## src/rtl/ddrphy_lane_dly_seq.sv

```systemverilog
// ddrphy_lane_dly_seq
// Fabric-side sequencer for a DDR4 PHY lane delay-line control interface.
// It takes LOAD/MOVE tap commands from the training engine, wraps every
// pulse train in a clean HS_IO_CLK_PAUSE window, shadows the RX/TX DQS tap
// positions and reports completion and errors. Every output is a register;
// each output flop is loaded from the value it must carry in the state being
// entered, so outputs line up with the state they describe.

module ddrphy_lane_dly_seq #(
   parameter logic [7:0]  RX_INIT_TAP = 8'd1,
   parameter logic [7:0]  TX_INIT_TAP = 8'd1,
   parameter logic [7:0]  TAP_MAX     = 8'd255,
   parameter int unsigned PAUSE_SETUP = 4,
   parameter int unsigned MOVE_GAP    = 3,
   parameter int unsigned PAUSE_HOLD  = 4
) (
   input  logic       FAB_CLK,
   input  logic       RESET,
   input  logic       CMD_VALID,
   output logic       CMD_READY,
   input  logic       CMD_SEL,
   input  logic       CMD_LOAD,
   input  logic       CMD_DIR,
   input  logic [7:0] CMD_COUNT,
   output logic       DELAY_LINE_SEL,
   output logic       DELAY_LINE_DIRECTION,
   output logic       DELAY_LINE_MOVE,
   output logic       DELAY_LINE_LOAD,
   output logic       HS_IO_CLK_PAUSE,
   input  logic       RX_DELAY_LINE_OUT_OF_RANGE,
   input  logic       TX_DELAY_LINE_OUT_OF_RANGE,
   output logic       BUSY,
   output logic       DONE,
   output logic       ERR,
   output logic [7:0] RX_TAP,
   output logic [7:0] TX_TAP
);

   // Phase counters run from 1 up to these terminal values.
   localparam logic [7:0] SETUP_LAST = 8'(PAUSE_SETUP);
   localparam logic [7:0] GAP_LAST   = 8'(MOVE_GAP);
   localparam logic [7:0] HOLD_LAST  = 8'(PAUSE_HOLD);

   typedef enum logic [2:0] {
      S_IDLE,
      S_PRE,
      S_PULSE,
      S_GAP,
      S_POST,
      S_DONE
   } state_t;

   state_t     state_q, state_d;
   logic [7:0] phase_q, phase_d;
   logic [7:0] remCount_q, remCount_d;
   logic       latchSel_q, latchSel_d;
   logic       latchDir_q, latchDir_d;
   logic       latchLoad_q, latchLoad_d;
   logic       err_q, err_d;
   logic       movePulse_q, movePulse_d;
   logic       loadPulse_q, loadPulse_d;
   logic       pause_q, pause_d;
   logic       busy_q, busy_d;
   logic       done_q, done_d;
   logic       ready_q, ready_d;
   logic [7:0] rxTap_q, rxTap_d;
   logic [7:0] txTap_q, txTap_d;

   logic       firePulse;
   logic [7:0] curTap;
   logic       atBound;
   logic       selOutOfRange;

   // Only the delay line chosen by the latched select matters; the other
   // tap and the other out-of-range flag are deliberately ignored.
   assign curTap        = latchSel_q ? txTap_q : rxTap_q;
   assign atBound       = latchDir_q ? (curTap == TAP_MAX) : (curTap == 8'd0);
   assign selOutOfRange = latchSel_q ? TX_DELAY_LINE_OUT_OF_RANGE
                                     : RX_DELAY_LINE_OUT_OF_RANGE;

   // Next-state and next-output logic. A transition into PULSE raises
   // firePulse, and the pulse itself (or the bound-check refusal) is decided
   // once, below the case, so PRE->PULSE and GAP->PULSE share one path.
   always_comb begin
      state_d     = state_q;
      phase_d     = phase_q;
      remCount_d  = remCount_q;
      latchSel_d  = latchSel_q;
      latchDir_d  = latchDir_q;
      latchLoad_d = latchLoad_q;
      err_d       = err_q;
      rxTap_d     = rxTap_q;
      txTap_d     = txTap_q;
      movePulse_d = 1'b0;
      loadPulse_d = 1'b0;
      firePulse   = 1'b0;

      unique case (state_q)
         S_IDLE: begin
            if (CMD_VALID && ready_q) begin
               latchSel_d  = CMD_SEL;
               latchDir_d  = CMD_DIR;
               latchLoad_d = CMD_LOAD;
               remCount_d  = CMD_COUNT;
               err_d       = 1'b0;
               phase_d     = 8'd1;
               if (!CMD_LOAD && (CMD_COUNT == 8'd0)) begin
                  state_d = S_DONE;
               end else begin
                  state_d = S_PRE;
               end
            end
         end

         S_PRE: begin
            if (phase_q == SETUP_LAST) begin
               state_d   = S_PULSE;
               firePulse = 1'b1;
            end else begin
               phase_d = phase_q + 8'd1;
            end
         end

         S_PULSE: begin
            phase_d = 8'd1;
            // A MOVE that was refused at the bound shows no pulse in this
            // cycle; skip the gap and close the pause window straight away.
            if (!latchLoad_q && !movePulse_q) begin
               state_d = S_POST;
            end else begin
               state_d = S_GAP;
            end
         end

         S_GAP: begin
            if (selOutOfRange) begin
               err_d   = 1'b1;
               state_d = S_POST;
               phase_d = 8'd1;
            end else if (phase_q == GAP_LAST) begin
               if (!latchLoad_q && (remCount_q != 8'd0)) begin
                  state_d   = S_PULSE;
                  firePulse = 1'b1;
               end else begin
                  state_d = S_POST;
                  phase_d = 8'd1;
               end
            end else begin
               phase_d = phase_q + 8'd1;
            end
         end

         S_POST: begin
            if (phase_q == HOLD_LAST) begin
               state_d = S_DONE;
            end else begin
               phase_d = phase_q + 8'd1;
            end
         end

         S_DONE: begin
            state_d = S_IDLE;
         end

         default: begin
            state_d = S_IDLE;
         end
      endcase

      if (firePulse) begin
         if (latchLoad_q) begin
            loadPulse_d = 1'b1;
            if (latchSel_q) begin
               txTap_d = TX_INIT_TAP;
            end else begin
               rxTap_d = RX_INIT_TAP;
            end
         end else if (atBound) begin
            err_d = 1'b1;
         end else begin
            movePulse_d = 1'b1;
            remCount_d  = remCount_q - 8'd1;
            if (latchSel_q) begin
               txTap_d = latchDir_q ? (txTap_q + 8'd1) : (txTap_q - 8'd1);
            end else begin
               rxTap_d = latchDir_q ? (rxTap_q + 8'd1) : (rxTap_q - 8'd1);
            end
         end
      end

      pause_d = (state_d == S_PRE) || (state_d == S_PULSE) ||
                (state_d == S_GAP) || (state_d == S_POST);
      busy_d  = (state_d != S_IDLE);
      ready_d = (state_d == S_IDLE);
      done_d  = (state_d == S_DONE);
   end

   // State, datapath and output registers with synchronous reset; reset
   // drops the pause request and restores the init taps on the next edge.
   always_ff @(posedge FAB_CLK) begin
      if (RESET) begin
         state_q     <= S_IDLE;
         phase_q     <= 8'd0;
         remCount_q  <= 8'd0;
         latchSel_q  <= 1'b0;
         latchDir_q  <= 1'b0;
         latchLoad_q <= 1'b0;
         err_q       <= 1'b0;
         movePulse_q <= 1'b0;
         loadPulse_q <= 1'b0;
         pause_q     <= 1'b0;
         busy_q      <= 1'b0;
         done_q      <= 1'b0;
         ready_q     <= 1'b1;
         rxTap_q     <= RX_INIT_TAP;
         txTap_q     <= TX_INIT_TAP;
      end else begin
         state_q     <= state_d;
         phase_q     <= phase_d;
         remCount_q  <= remCount_d;
         latchSel_q  <= latchSel_d;
         latchDir_q  <= latchDir_d;
         latchLoad_q <= latchLoad_d;
         err_q       <= err_d;
         movePulse_q <= movePulse_d;
         loadPulse_q <= loadPulse_d;
         pause_q     <= pause_d;
         busy_q      <= busy_d;
         done_q      <= done_d;
         ready_q     <= ready_d;
         rxTap_q     <= rxTap_d;
         txTap_q     <= txTap_d;
      end
   end

   assign CMD_READY            = ready_q;
   assign DELAY_LINE_SEL       = latchSel_q;
   assign DELAY_LINE_DIRECTION = latchDir_q;
   assign DELAY_LINE_MOVE      = movePulse_q;
   assign DELAY_LINE_LOAD      = loadPulse_q;
   assign HS_IO_CLK_PAUSE      = pause_q;
   assign BUSY                 = busy_q;
   assign DONE                 = done_q;
   assign ERR                  = err_q;
   assign RX_TAP               = rxTap_q;
   assign TX_TAP               = txTap_q;

endmodule

```

## config.mk

```make
export PLATFORM = ihp-sg13g2
export DESIGN_NAME = ddrphy_lane_dly_seq
export DESIGN_NICKNAME = d
export VERILOG_FILES = /design/src/rtl/ddrphy_lane_dly_seq.sv
export SDC_FILE = /design/constraint.sdc
export NUM_CORES = 1
export LEC_CHECK = 0
export ABC_CLOCK_PERIOD_IN_PS = 1880
export BUFFER_PORTS_ARGS = -buffer_cell sg13g2_buf_2
export CORE_MARGIN = 20
export CORE_UTILIZATION = 59
export CTS_CLUSTER_SIZE = 6
export DETAILED_ROUTE_END_ITERATION = 6
export PLACE_DENSITY = 0.8
export RECOVER_POWER = 25
export SKIP_LAST_GASP = 1
export SYNTH_ARGS = -nofsm -noshare
export SYNTH_HDL_FRONTEND = slang
export SYNTH_SLANG_ARGS = --single-unit
```

## constraint.sdc

```tcl
create_clock -name FAB_CLK -period 1.88 [get_ports FAB_CLK]
set_input_delay 0.282 -clock FAB_CLK [delete_from_list [all_inputs] [get_ports FAB_CLK]]
set_output_delay 0.282 -clock FAB_CLK [all_outputs]
set_load 0.01 [all_outputs]
```

[Word-level counts from Yosys, hierarchy flattened]
Cells that the tools add are included.
Storage, ports and cells
  register bits after elaboration: 45
  input port bits: 16
  output and inout port bits: 25
  word-level logic and storage cells: 112
Operators by class
  add/subtract/negate cells: 6
  equality and inequality tests: 19
  muxes and demuxes: 46
  bitwise gates (word level): 1
  reductions and logical operators: 25
Operators with widths (number)
  2-to-1 mux 8 bit: 21
  one-hot mux 8 bit (4 select lines): 1
  adder 8 x 1 -> 8 bit, second input constant: 3
  2-to-1 mux 3 bit: 8
  subtractor 8 x 1 -> 8 bit, second input constant: 3
  logical NOT 8 bit: 2
  one-hot mux 3 bit (5 select lines): 1
  2-to-1 mux 1 bit: 13
  == test 3 x 2 -> 1 bit, second input constant: 4
  AND reduction 4 bit: 3
  inequality test 2 bit, second input constant: 5
  == test 3 bit, second input constant: 3
  == test 8 x 2 -> 1 bit, second input constant: 1
  == test 8 x 3 -> 1 bit, second input constant: 1
  == test 8 bit, second input constant: 1
  nonzero test 8 bit: 1
  == test 3 x 1 -> 1 bit, second input constant: 2
  logical NOT 3 bit: 2
  logical AND 1 bit: 4
  inequality test 4 bit, second input constant: 1
  one-hot mux 1 bit (2 select lines): 2
  nonzero test 4 bit: 1
  OR reduction 2 bit: 2
  logical NOT 1 bit: 3
  7 further kinds: 9

[Longest topological paths before layout]
Gate-level depths: netlist (run 1).
  word-level depth: 10
  gate-level depth with buffers: 9

[Least setup slack after synthesis (run 1)]
OpenSTA, ideal clock, no wires.
  path kind: register -> register
  start: register phase_q[5]
  end: register rxTap_q[2], in the netlist RX_TAP[2]
  arrival time: 1.480 ns
  data required time: 1.754 ns
  setup slack: 0.273 ns
  cell stages (with the launch flop): 10
  path buffers: 2
  period minus slack after synthesis: 1.607 ns
  cell sequence: dfrbpq_1 -> or4_2 -> or4_1 -> or4_1 -> buf_4 -> a21o_1 -> buf_4 -> or4_1 -> a21o_1 -> a21oi_1
On the way
  word-level cells in the longest chain between the ends: 5
  elaborated cells between the ends (all ways): 7
  those cells by class: 2 x eq/ne; 4 x mux; 1 x reduce/logical
Ends and longest elaborated chain
  start: declaration: line 54  | logic [7:0] phase_q, phase_d;
  start signal: assignment: line 219  | phase_q <= phase_d;
  == test 8 x 2 -> 1 bit: line 140  | end else if (phase_q == GAP_LAST) begin
  2-to-1 mux 1 bit: line 140
  2-to-1 mux 1 bit: line 136  | if (selOutOfRange) begin
  one-hot mux 1 bit (2 select lines) (*): line 98  | unique case (state_q)
  AND reduction 4 bit (no source line) (*)
  end signal: assignment: line 231  | rxTap_q <= rxTap_d;
  end: declaration: line 66  | logic [7:0] rxTap_q, rxTap_d;
Mark *: on every way between the ends. The rest lies on a longest branch, timed or not.
A chain may end at the register's enable or synchronous reset.

[Worst setup path after layout (run 1)]
  start: register phase_q[5]
  end: register rxTap_q[5], in the netlist RX_TAP[5]
The elaborated chain is that of the path after synthesis.

==> results of run 1 <==
==> power by group <==
group,total (mW),internal (mW),switching [mW]
Sequential,1.35,1.33,0.0226
Clock,0.399,0.181,0.218
Combinational,0.210,0.0814,0.129
Total,1.96,1.59,0.369
==> critical path, stage by stage, from the launching register on <==
cell      delay, ps
dfrbpq_1        220
or4_2           290
or4_1           250
or4_1           310
a21o_1          240
or4_1           220
a21o_1          120
a21oi_1          70
==> cell usage in the layout (no fill, tap or decap) <==
cell type  count
nor3_2         1
o21ai_1       26
nor3_1        13
buf_2         29
tiehi         45
or4_1          8
or2_1          4
a22oi_1        8
a21oi_1       47
nand2b_1       6
or4_2          6
nor2b_1        7
inv_1         15
buf_8          1
nand3b_1       6
nor4_1         6
nand3_1       27
nand2_1       31
or3_1          1
dfrbpq_1      45
nand4_1        4
xnor2_1        6
mux2_1         9
a21o_1        11
a221oi_1       1
nor2_2         1
nor2_1        22
and4_1         4
buf_4          9
buf_1         47
nor4_2         1
and2_1        17
or3_2          2
xor2_1         2
==> per-layer routing <==
layer | vias to the layer above | global-route usage [%]
Metal5 | - | 0
Metal3 | 52 | 11.6
Metal4 | 0 | 0
Metal2 | 1157 | 21.3
Metal1 | 1484 | -
==> state kept, by name, summed over array words and instances, names as in the netlist <==
name / flops
remCount_q: 8
DELAY_LINE_LOAD: 1
TX_TAP: 8
DELAY_LINE_MOVE: 1
ERR: 1
CMD_READY: 1
HS_IO_CLK_PAUSE: 1
DONE: 1
state_q: 3
DELAY_LINE_SEL: 1
DELAY_LINE_DIRECTION: 1
BUSY: 1
latchLoad_q: 1
phase_q: 8
RX_TAP: 8
==> how the worst max path moves through the flow <==
stage | endpoint | slack (ps) | depth (start not counted)
after detailed placement | RX_TAP[5] | 110 | 7
final | RX_TAP[5] | 30 | 7
after CTS | RX_TAP[5] | 90 | 7
after global placement | RX_TAP[7] | 170 | 7
after floorplan | RX_TAP[2] | 270 | 9
after global routing | TX_TAP[6] | -40 | 9
==> timing repair <==
action,CTS,global route
setup buffers,0,2
setup endpoints to repair,0,2
gates resized for setup,0,2
==> stage by stage <==
stage	area, µm²	hold slack [ps]	total power, mW
global placement	6020	308	1.57
detailed placement	6020	310	1.57
global route	6160	176	2.04
finish	6160	195	1.96
floorplan	5580	285	1.51
CTS	6170	182	1.97
==> final cells by class <==
| cell class | instances | area, µm² | area share, % |
|---|---|---|---|
| clock buffers | 9 | 131 | 2.12 |
| clock inverters | 3 | 16.3 | 0.265 |
| inverters | 12 | 65.3 | 1.06 |
| multi-input cells | 277 | 2790 | 45.3 |
| flip-flops and latches | 45 | 2200 | 35.8 |
| tie cells | 45 | 327 | 5.30 |
| repair buffers | 77 | 628 | 10.2 |
==> kinds of logic (layout without fill, tap and decap cells) <==
logic type | after synthesis | after routing
DFF | 45 | 45
other | 1 | 45
AOI/OAI and AO/OA | 93 | 93
and+or+nand+nor | 167 | 167
xor gates and xnor gates | 8 | 8
buffers and inverters | 33 | 101
muxes | 9 | 9
==> impl_metrics.csv, run 1 <==
group,metric,value,unit
setup_path,critPathLaunch,"phase_q[5]",
worst_hold_path,hold_path.class,"input pin to flip-flop",
synthesis,syn_inst,356,
global_route,antenna_found_initial,0,
global_route,overflow,0,
synthesis,synth-compound-area-share,17.2,%
global_route,grt_usage,7.91,%
timing,max_freq,541,MHz
clock_tree,numCtsBuffers,9,
drt,drtAntennaViolNets,0,
clock_tree,cts_hold_buf,0,
die,fp.dieH,134,µm
timing,fin_crit,1850,ps
synthesis,yosysTopAreaCell,"dfrbpq_1",
drt,wl,9830,µm
synthesis,yosysTopAreaCellShare,41.9,%
clock_tree,cts_tree,"done",
drt,vias_per_cell,5.75,
synthesis,syn_avg_cell_area,14.8,µm²
job,max_cap_violations,0,
setup_path,r2r-start,"phase_q[5]",
die,die_x,134,µm
final_layout,fin_util,72.2,%
clock_tree,insertion_delay,230,ps
final_layout,fill_cells,424,
drt,dr_wl_metal4,232,µm
drt,highest_layer,"Metal4",
synthesis,ys_seq_elements,45,
drt,drt_iter0_drc,185,
setup_path,r2r_slack,30,ps
synthesis,yosysWarningCount,1,
synthesis,yosysMostFrequentCell,"a21oi_1",
setup_path,path_class,"flip-flop to flip-flop",
placement,hpwlAfterDp,7730,µm
timing,maxSlewHeadroom,88.4,%
setup_path,worstSetupStartpointType,"flip-flop",
final_layout,layout.nets,483,
setup_path,reg2reg_depth,7,
synthesis,syn_area,0.00526,mm²
timing,hold_viol,0,
setup_path,cp_max_fo,8,
synthesis,synth_cell_types,34,
drt,route.detailed.drc,0,
placement,dp.cells,454,
timing,drv_slew,0,
clock_tree,root_buffer,"buf_4",
clock_tree,clock_sinks,45,
global_route,grt_pass1_vias,2661,
placement,port_buffers,40,
synthesis,synth-seq-area-share,41.9,%
worst_hold_path,holdPathEnd,"RX_TAP[2]",
timing,clock_skew,10.7,ps
die,die-area,0.0181,mm²
clock_tree,clockBufferDepth,2,
power_and_ir_drop,irDropWorstVdd,2300,µV
timing,tightest_slew,290,ps
drt,num_vias,2693,
die,start_util,61.6,%
global_route,grt_max_degree,9,
setup_path,cp.arrival,1960,ps
setup_path,end_kind,"flip-flop",
synthesis,synth_comb_area_leader,"simple AND/OR/NAND/NOR gates",
placement,dp_slack,113,ps
clock_tree,clk_pin_slew,50,ps
global_route,grt_pass1_wl,16100,µm
drt,wl_metal3,4160,µm
final_layout,drive_gt1_share,10.7,%
power_and_ir_drop,p_per_area,318,mW/mm²
die,core_area,0.00853,mm²
synthesis,synth_commonest_cells,"a21oi_1 (47), dfrbpq_1 (45), nand2_1 (31)",
drt,first_pass_iters,4,
timing,setup_ws,29.9,ps
worst_hold_path,min_from,"RESET",
setup_path,cp.required,1990,ps
placement,place.gp.congestion,0.511,
power_and_ir_drop,power_leakage,173,nW
synthesis,synth-main-ff-cell,"dfrbpq_1",
final_layout,instances_no_fill,468,
synthesis,yosys.area_share.simple,30.5,%
clock_tree,cts_max_level,3,
die,placementRows,24,
drt,wl_per_cell,21.0,µm
final_layout,area_growth,17.1,%
synthesis,yosys.area_share.xor_xnor,2.21,%
timing,drv_fanout,0,
timing,rsz0062_at_grt,"true",
die,tap_cells,0,
drt,drt-metal2-wl,5440,µm
final_layout,n_antenna_cell,0,
worst_hold_path,worstHoldPathCells,2,
setup_path,reg2reg_to,"RX_TAP[5]",
run_status,status,"finished clean",
timing,fin_crit_sh,98.4,%
die,pin_count,41,
synthesis,synth.area.mux_share,3.10,%
synthesis,synth.area.top_cells,"dfrbpq_1 (42%), a21oi_1 (8.1%), nand3_1 (4.7%)",
timing,fin_setup_tns,0,ps
timing,setup_viol,0,
Note: power is estimated with default switching activity, not from simulation.
==> run 2: changes to the inputs <==
- CORE_ASPECT_RATIO: default -> 0.7
==> run 2 against run 1 <==
  * Design area shrank 0.29%
  * Wire length grew 8.6%
  * Utilization grew 0.16 points
  * Critical endpoint is now remCount_q[5]
  * Largest power group unchanged
  * Highest routed layer unchanged
==> impl_metrics.csv, run 2 (synthesized netlist as in run 1, its figures left out) <==
group,metric,value,unit
run_status,status,"finished clean",
clock_tree,insertion_delay,230,ps
final_layout,fill_cells,424,
clock_tree,clock_sinks,45,
setup_path,path_buf_inv,2,
placement,hpwlAfterDp,8450,µm
worst_hold_path,hold_path.class,"input pin to flip-flop",
setup_path,cp.required,1980,ps
setup_path,crit_path_top_delay_cell,"or4_2",
global_route,grt_pass1_wl,17500,µm
drt,drt_iter0_drc,182,
drt,wl_per_cell,22.8,µm
placement,port_buffers,40,
setup_path,cp.depth,9,
timing,max_freq,554,MHz
clock_tree,cts_tree,"done",
drt,drtAntennaViolNets,0,
setup_path,worstSetupStartpointType,"flip-flop",
die,core_area,0.00849,mm²
die,fp.dieH,119,µm
global_route,grt_usage,8.23,%
die,die-area,0.0182,mm²
clock_tree,clockBufferDepth,2,
timing,hold_viol,0,
drt,vias_per_cell,5.98,
die,pin_count,41,
setup_path,end_kind,"flip-flop",
final_layout,n_antenna_cell,0,
timing,clock_skew,8.09,ps
setup_path,crit_path_end,"remCount_q[5]",
setup_path,path_class,"flip-flop to flip-flop",
drt,drt-metal2-wl,5230,µm
final_layout,drive_gt1_share,10.0,%
timing,maxSlewHeadroom,88.2,%
die,start_util,61.9,%
die,die_x,153,µm
timing,fin_crit_sh,96.1,%
setup_path,path_cells,"or4_2 -> or4_1 -> or4_1 -> a22oi_1 -> buf_2 -> buf_1 -> nand2_1 -> mux2_1 -> a21oi_1",
final_layout,postLayoutCellArea,0.00614,mm²
power_and_ir_drop,power_leakage,170,nW
setup_path,r2r_slack,70,ps
timing,fin_crit,1810,ps
job,max_cap_violations,0,
final_layout,multi_input_area,0.00279,mm²
setup_path,critPathMostFrequentCell,"or4_1",
setup_path,reg2reg_depth,9,
global_route,antenna_found_initial,0,
setup_path,cp.arrival,1910,ps
worst_hold_path,min_from,"CMD_COUNT[5]",
final_layout,final_cell_mix,"buf_1 (51), a21oi_1 (47), dfrbpq_1 (45), tiehi (45), nand2_1 (30)",
drt,first_pass_iters,4,
setup_path,reg2reg_to,"remCount_q[5]",
setup_path,crit_family,"simple AND/OR/NAND/NOR gates",
placement,place.gp.congestion,0.497,
setup_path,cp_max_fo,6,
final_layout,final_common_cell,"buf_1",
drt,route.detailed.drc,0,
timing,setup_viol,0,
placement,dpl_cell_area,0.00598,mm²
setup_path,r2r-start,"phase_q[5]",
clock_tree,cts_max_level,3,
die,placementRows,20,
final_layout,layout.nets,483,
timing,drv_slew,0,
global_route,grt_max_degree,9,
setup_path,critPathLaunch,"phase_q[5]",
setup_path,cp_slowest_stage_delay,290,ps
drt,wl_metal3,5230,µm
global_route,grt_pass1_vias,2875,
timing,tightest_slew,296,ps
clock_tree,root_buffer,"buf_4",
die,tap_cells,0,
clock_tree,numCtsBuffers,9,
timing,drv_fanout,0,
power_and_ir_drop,irDropWorstVdd,2950,µV
final_layout,area_growth,16.7,%
drt,dr_wl_metal4,212,µm
clock_tree,clk_pin_slew,50,ps
power_and_ir_drop,p_per_area,318,mW/mm²
final_layout,ff_latch_area,0.00220,mm²
drt,wl,10700,µm
global_route,overflow,0,
drt,num_vias,2797,
power_and_ir_drop,total_power,1.95,mW
run 2: worst min-delay path by stage:
stage                    endpoint  cells past startpoint
finish              remCount_q[5]                      3
detailed placement  remCount_q[1]                      2
global route          latchLoad_q                      3
floorplan           remCount_q[3]                      2
global placement    remCount_q[1]                      2
CTS                     RX_TAP[2]                      2
run 2: metrics by stage:
step | TNS (ps) | setup slack, ps | utilization [%] | instances | hold WS, ps
after floorplan | 0 | 273 | - | 400 | 285
after global placement | 0 | 133 | 70.4 | 451 | 305
after detailed placement | 0 | 92.7 | 70.4 | 451 | 305
after CTS | 0 | 53.6 | 72.2 | 463 | 217
after global routing | -10.8 | -10.8 | 72.3 | 468 | 210
final | 0 | 73.5 | 72.3 | 468 | 233
run 2: timing repair:
action,in CTS,in global routing
resized for setup,0,1
setup buffers,0,5
hold buffers,0,0
endpoints found under the setup margin,0,9
run 2: cell type report:
type / instances / share of cell area, %
Multi-Input combinational cell: 277 / 45.4
Sequential cell: 45 / 35.9
Timing Repair Buffer: 77 / 9.87
Tie cell: 45 / 5.32
Clock buffer: 9 / 2.13
Inverter: 12 / 1.06
Clock inverter: 3 / 0.266
run 2: worst min-delay path, cell delays in order:
cell and delay (ps):
buf_2 60, nand2_1 30, a21oi_1 50
run 2: layer usage:
layer,up-vias,GRT usage (%),part of all wire (%)
Metal1,1489,-,-
Metal2,1255,18.9,49
Metal3,53,14.5,49
Metal4,0,0,2.0
Metal5,-,0,0
run 2: report_power, final:
part / switching [mW] / internal (mW)
clock: 0.214 / 0.181
sequential: 0.0223 / 1.33
combinational: 0.134 / 0.0754
total: 0.371 / 1.58
